`src/rtl/prince_twocycle_cipher_if.sv`:
```
// Start/data/result bundle between a stream or bus wrapper and the PRINCE engine.
interface prince_twocycle_cipher_if;
  logic         start;
  logic [63:0]  plaintext;
  logic [127:0] key;
  logic         busy;
  logic         done;
  logic [63:0]  ciphertext;

  modport master (output start, plaintext, key, input busy, done, ciphertext);
  modport slave  (input start, plaintext, key, output busy, done, ciphertext);
endinterface

```
`src/rtl/prince_twocycle_cipher.sv`:
```
// PRINCE-64 encryption in two clocks: forward half and middle layer, then inverse half.
// Nibble 0 is the most significant nibble throughout.
module prince_twocycle_cipher (
  input logic                     clk,
  input logic                     rst,
  prince_twocycle_cipher_if.slave bus
);

  // Lookup tables are packed with entry 15 at the top so entry v sits at bits 4v+3:4v
  localparam logic [63:0] SBOX  = 64'h4d5e087619ca23fb;
  localparam logic [63:0] SBOXI = 64'h1ce5046a98df237b;

  localparam logic [11:0][63:0] RC = {
    64'hc0ac29b7c97c50dd, 64'hd3b5a399ca0c2399, 64'h64a51195e0e3610d,
    64'hc882d32f25323c54, 64'h85840851f1ac43aa, 64'h7ef84f78fd955cb1,
    64'hbe5466cf34e90c6c, 64'h452821e638d01377, 64'h082efa98ec4e6c89,
    64'ha4093822299f31d0, 64'h13198a2e03707344, 64'h0000000000000000};

  typedef enum logic {IDLE, PASS2} state_t;

  function automatic logic [63:0] sub(input logic [63:0] x, input logic [63:0] tbl);
    logic [63:0] y;
    y = '0;
    for (int i = 0; i < 16; i++) y[4*i +: 4] = tbl[{x[4*i +: 4], 2'b00} +: 4];
    return y;
  endfunction

  // Each output bit is the XOR of the same bit position in three of the four
  // nibbles of its 16-bit chunk; which nibble drops out rotates per row.
  function automatic logic [63:0] mprime(input logic [63:0] x);
    logic [63:0] y;
    logic [3:0]  o;
    int          h;
    y = '0;
    for (int c = 0; c < 4; c++) begin
      h = (c == 1 || c == 2) ? 1 : 0;
      for (int j = 0; j < 4; j++) begin
        o = '0;
        for (int k = 0; k < 4; k++)
          o = o ^ (x[60-16*c-4*k +: 4] & ~(4'b1000 >> ((j + h + k) % 4)));
        y[60-16*c-4*j +: 4] = o;
      end
    end
    return y;
  endfunction

  // Shift-rows permutation is i -> 5i mod 16 on nibble indices
  function automatic logic [63:0] sr(input logic [63:0] x);
    logic [63:0] y;
    y = '0;
    for (int i = 0; i < 16; i++) y[60-4*i +: 4] = x[60-4*((5*i)%16) +: 4];
    return y;
  endfunction

  function automatic logic [63:0] srinv(input logic [63:0] x);
    logic [63:0] y;
    y = '0;
    for (int i = 0; i < 16; i++) y[60-4*((5*i)%16) +: 4] = x[60-4*i +: 4];
    return y;
  endfunction

  state_t      state;
  logic        busy_q, done_q;
  logic [63:0] ct_q, hs, k1_q, k0p_q;
  logic [63:0] k0, k1, k0p, s1, s2;

  assign k0  = bus.key[127:64];
  assign k1  = bus.key[63:0];
  assign k0p = {k0[0], k0[63:1]} ^ {63'b0, k0[63]};

  always_comb begin
    s1 = bus.plaintext ^ k0 ^ k1 ^ RC[0];
    for (int i = 1; i <= 5; i++) s1 = sr(mprime(sub(s1, SBOX))) ^ RC[i] ^ k1;
    s1 = sub(mprime(sub(s1, SBOX)), SBOXI);
  end

  always_comb begin
    s2 = hs;
    for (int i = 6; i <= 10; i++) s2 = sub(mprime(srinv(s2 ^ k1_q ^ RC[i])), SBOXI);
    s2 = s2 ^ RC[11] ^ k1_q ^ k0p_q;
  end

  always_ff @(posedge clk) begin
    if (rst) begin
      state  <= IDLE;
      busy_q <= 1'b0;
      done_q <= 1'b0;
      ct_q   <= '0;
      hs     <= '0;
      k1_q   <= '0;
      k0p_q  <= '0;
    end else begin
      done_q <= 1'b0;
      case (state)
        IDLE: if (bus.start) begin
          hs     <= s1;
          k1_q   <= k1;
          k0p_q  <= k0p;
          busy_q <= 1'b1;
          state  <= PASS2;
        end
        PASS2: begin
          ct_q   <= s2;
          done_q <= 1'b1;
          busy_q <= 1'b0;
          state  <= IDLE;
        end
      endcase
    end
  end

  assign bus.busy       = busy_q;
  assign bus.done       = done_q;
  assign bus.ciphertext = ct_q;

endmodule

```
`src/flat_wrapper.sv`:
```
// flat-port wrapper written by rule: the top's interface ports become plain ports
module prince_twocycle_cipher_flat 
  (clk, rst, bus_start, bus_plaintext, bus_key, bus_busy, bus_done, bus_ciphertext);
  prince_twocycle_cipher_if bus_i ();
  input logic clk;
  input logic rst;
  input wire logic [$bits(bus_i.start)-1:0] bus_start;
  input wire logic [$bits(bus_i.plaintext)-1:0] bus_plaintext;
  input wire logic [$bits(bus_i.key)-1:0] bus_key;
  output wire logic [$bits(bus_i.busy)-1:0] bus_busy;
  output wire logic [$bits(bus_i.done)-1:0] bus_done;
  output wire logic [$bits(bus_i.ciphertext)-1:0] bus_ciphertext;
  assign bus_i.start = bus_start;
  assign bus_i.plaintext = bus_plaintext;
  assign bus_i.key = bus_key;
  assign bus_busy = bus_i.busy;
  assign bus_done = bus_i.done;
  assign bus_ciphertext = bus_i.ciphertext;
  prince_twocycle_cipher u_core (.clk(clk), .rst(rst), .bus(bus_i));
endmodule
```
`config.mk`:
```
export PLATFORM = ihp-sg13g2
export DESIGN_NAME = prince_twocycle_cipher_flat
export DESIGN_NICKNAME = d
export VERILOG_FILES = /design/src/rtl/prince_twocycle_cipher_if.sv /design/src/rtl/prince_twocycle_cipher.sv /design/src/flat_wrapper.sv
export SDC_FILE = /design/constraint.sdc
export NUM_CORES = 2
export LEC_CHECK = 0
export BUFFER_PORTS_ARGS = -buffer_cell sg13g2_buf_2
export CORE_ASPECT_RATIO = 2
export CORE_MARGIN = 22
export CORE_UTILIZATION = 25
export DETAILED_ROUTE_END_ITERATION = 16
export GPL_TIMING_DRIVEN = 0
export PLACE_DENSITY = 0.47
export SYNTH_ARGS = -nofsm -noshare
export SYNTH_HDL_FRONTEND = slang
export SYNTH_SLANG_ARGS = --single-unit
```
`constraint.sdc`:
```
create_clock -name clk -period 6.95 [get_ports clk]
set_clock_uncertainty 0.05 [all_clocks]
set_input_delay 0 -clock clk [delete_from_list [all_inputs] [get_ports clk]]
set_output_delay 0 -clock clk [all_outputs]
set_load 0.02 [all_outputs]
```
==> reports/metrics.cfg <==
[yosys]
netlist.area_leader.share_pct = 27.3
yosys_warnings = 1
yosysUniqueCellTypes = 41
synthCells = 6730
yosys-top-cells-area = xnor2_1, dfrbpq_1, xor2_1, o21ai_1, nand2_1
synth_ff_type = dfrbpq_1
ys_seq_area_share_pct = 15.2
avgSynthCellArea_um2 = 12.4
yosys.area.top_type = xnor2_1
syn_area_um2 = 83600
ys_ff_latch = 259

[finish]
final_cell_area_um2 = 96200
nets = 7975
drive_gt1_share_pct = 8.62
fillers = 23261
area_delta_synth_final_pct = 15.0

[cts]
htreeDepth = 3
cts_tree = built
numCtsBuffers = 42
path_clk_slew_ns = 0.04
clk_latency_ns = 0.32
cts_root_buf = buf_16
cts_buffer_depth = 3
clock-sinks = 259

[critical_path]
path_max_fanout = 7
slowest_stage = a221oi_1
critPathRequiredTime_ns = 7.08
worstRegToRegCells = 38
critPathMostFrequentCell = xnor2_1
r2r-end = u_core.bus.ciphertext[20]
path_class = primary input to flop
cp.arrival_ns = 6.99
timing.rr.start = u_core.k1_q[40]
startpoint_type = primary input
slowest_delay_ns = 0.50
ff2ff_setup_slack_ns = 0.36
end_kind = flop

[timing]
fin_tns_setup_ns = 0
relSlewSlack_pct = 76.0
min_period_ns = 6.86
rsz0062_at_grt = yes
drv_fanout = 1
worstMarginPinSlew_ns = 0.603
slew_violations = 0
hold_violations = 0
setup_viol = 0
fin_crit_sh_pct = 98.7
clock.fmax_mhz = 146

[detailed_routing]
drtPass1Iterations = 5
ant_nets = 0
drtIter0Drc = 5271
num_vias = 51924
vias_per_cell = 6.67
drt-total-wl_mm = 338
drc = 0
wl_per_cell_um = 43.5

[global_routing]
antenna_found_initial = 10
grt_usage_pct = 10.8
grt-ovfl-total = 0
grt_pass1_vias = 43640
grt_pass1_wl_mm = 433
grt_max_degree = 9

[floorplan]
pin_count = 261
die_y_um = 862
core_um2 = 334000
fp-row-count = 216
dieArea_um2 = 390000
die_w_um = 453
start_util_pct = 25.1
taps = 0

[hold_path]
holdPathStages = 3
worstHoldEndpoint = u_core.k1_q[4]
hold_path_class = primary input to flop
holdCritStartpoint = bus_key[4]

[place]
globalplace.congestion = 0.569
placed_area_um2 = 87800
dp_hpwl_mm = 284
numPortBuffers = 194

[job]
cap_violations = 0

[run_status]
violations = fanout limit
outcome = complete, but fails checks

cell usage after synthesis, types with 6 or more instances:
library cell,n
xnor2_1,1573
xor2_1,719
nand2_1,643
buf_1,619
o21ai_1,567
a21oi_1,488
a22oi_1,305
nor2_1,282
dfrbpq_1,259
inv_1,185
nand2b_1,143
a21o_1,117
buf_2,110
mux2_1,99
nor3_1,80
or2_1,75
nor2b_1,74
a221oi_1,73
nand3_1,72
and2_1,71
and3_1,33
nand3b_1,27
or3_1,25
buf_4,24
buf_8,14
nor4_1,9
a21oi_2,6
and4_1,6
per-layer routing:
metal	GRT usage (%)	routed length, um	vias to the layer above
Metal1	-	-	23918
Metal2	28.5	173000	24503
Metal4	5.23	62200	146
Metal3	11.5	103000	3357
Metal5	0	315	-
placed cells by master (no fill, tap or decap), types with 6 or more instances in the layout:
cell and instances:
a21oi_1 481, dfrbpq_1 193, or2_1 75, xnor2_1 1573, a22oi_1 305, a21oi_2 13, nor3_1 80, xor2_1 719
nand3_1 72, buf_16 64, tiehi 259, nand2_1 642, or3_1 25, nor4_1 8, nor2b_1 74, a221oi_1 73
buf_4 38, inv_1 183, a21o_1 117, and3_1 33, o21ai_1 567, buf_8 49, buf_1 876, mux2_1 99
nand3b_1 27, nor2_1 280, nand2b_1 143, dfrbpq_2 66, dlygate4sd3_1 128, buf_2 412, and4_1 6, and2_1 71
flip-flops by register name, indices dropped and copies added (netlist names):
signal / flops
u_core.bus.done: 1
u_core.k1_q: 64
u_core.state: 1
u_core.hs: 64
u_core.k0p_q: 64
u_core.bus.ciphertext: 64
u_core.bus.busy: 1
stage by stage:
stage	instances	util, %	setup slack [ns]	hold slack (ns)
final	7789	28.8	0.0930	0.106
after global routing	7787	28.8	-0.0668	0.0111
after CTS	7500	27.9	0.00207	0.00641
after detailed placement	7267	26.3	-1.43	0.150
after global placement	7182	26.1	-1.23	0.144
after floorplan	6988	-	1.62	0.0558
how the worst max path moves through the flow:
stage               startpoint                        end  slack, ns
4_1_cts        u_core.k1_q[13]  u_core.bus.ciphertext[32]      0.002
2_1_floorplan      bus_key[59]              u_core.hs[61]       1.62
3_5_place_dp       bus_key[24]              u_core.hs[55]      -1.43
5_1_grt           bus_key[105]              u_core.hs[37]      -0.07
6_report           bus_key[90]              u_core.hs[37]       0.09
3_3_place_gp      bus_key[105]               u_core.hs[8]      -1.23
worst max-delay path, delay by kind of cell:
family	cells	cell delay, ns
AOI/OAI and AO/OA	9	1.87
xor gates and xnor gates	15	2.82
buffers and inverters	12	1.65
muxes	1	0.19
and+or+nand+nor	4	0.45
area by class of cell:
class                      instances  area (um^2)  area share, %
antenna                            2         10.9         0.0113
buffer                           706         5890           6.13
clock buffer                      49         2220           2.31
clock inverter                     2         16.3         0.0170
inverter                         189         1050           1.09
multi-input combinational       5511        63600           66.1
sequential                       259        12800           13.3
tie                              259         1880           1.95
timing repair buffer             812         8680           9.03
repair_timing:
action	in CTS	in global routing
resized for setup	37	71
setup buffers	94	311
hold buffers	127	1
endpoints found under the setup margin	127	128
hold endpoints to repair	126	1
pin swaps	74	206
cell families after synthesis:
family	count (synthesis)	synth area share, %
other cells	1	0.00868
xor+xnor	2292	39.8
mux	100	2.17
simple gates	1563	15.5
flops	259	15.2
compound gates	1556	18.6
buf+inv	959	8.79
Power is left out: the tool's default activity adds up to more than one toggle a clock period on the data nets, which glitch-free logic cannot reach.
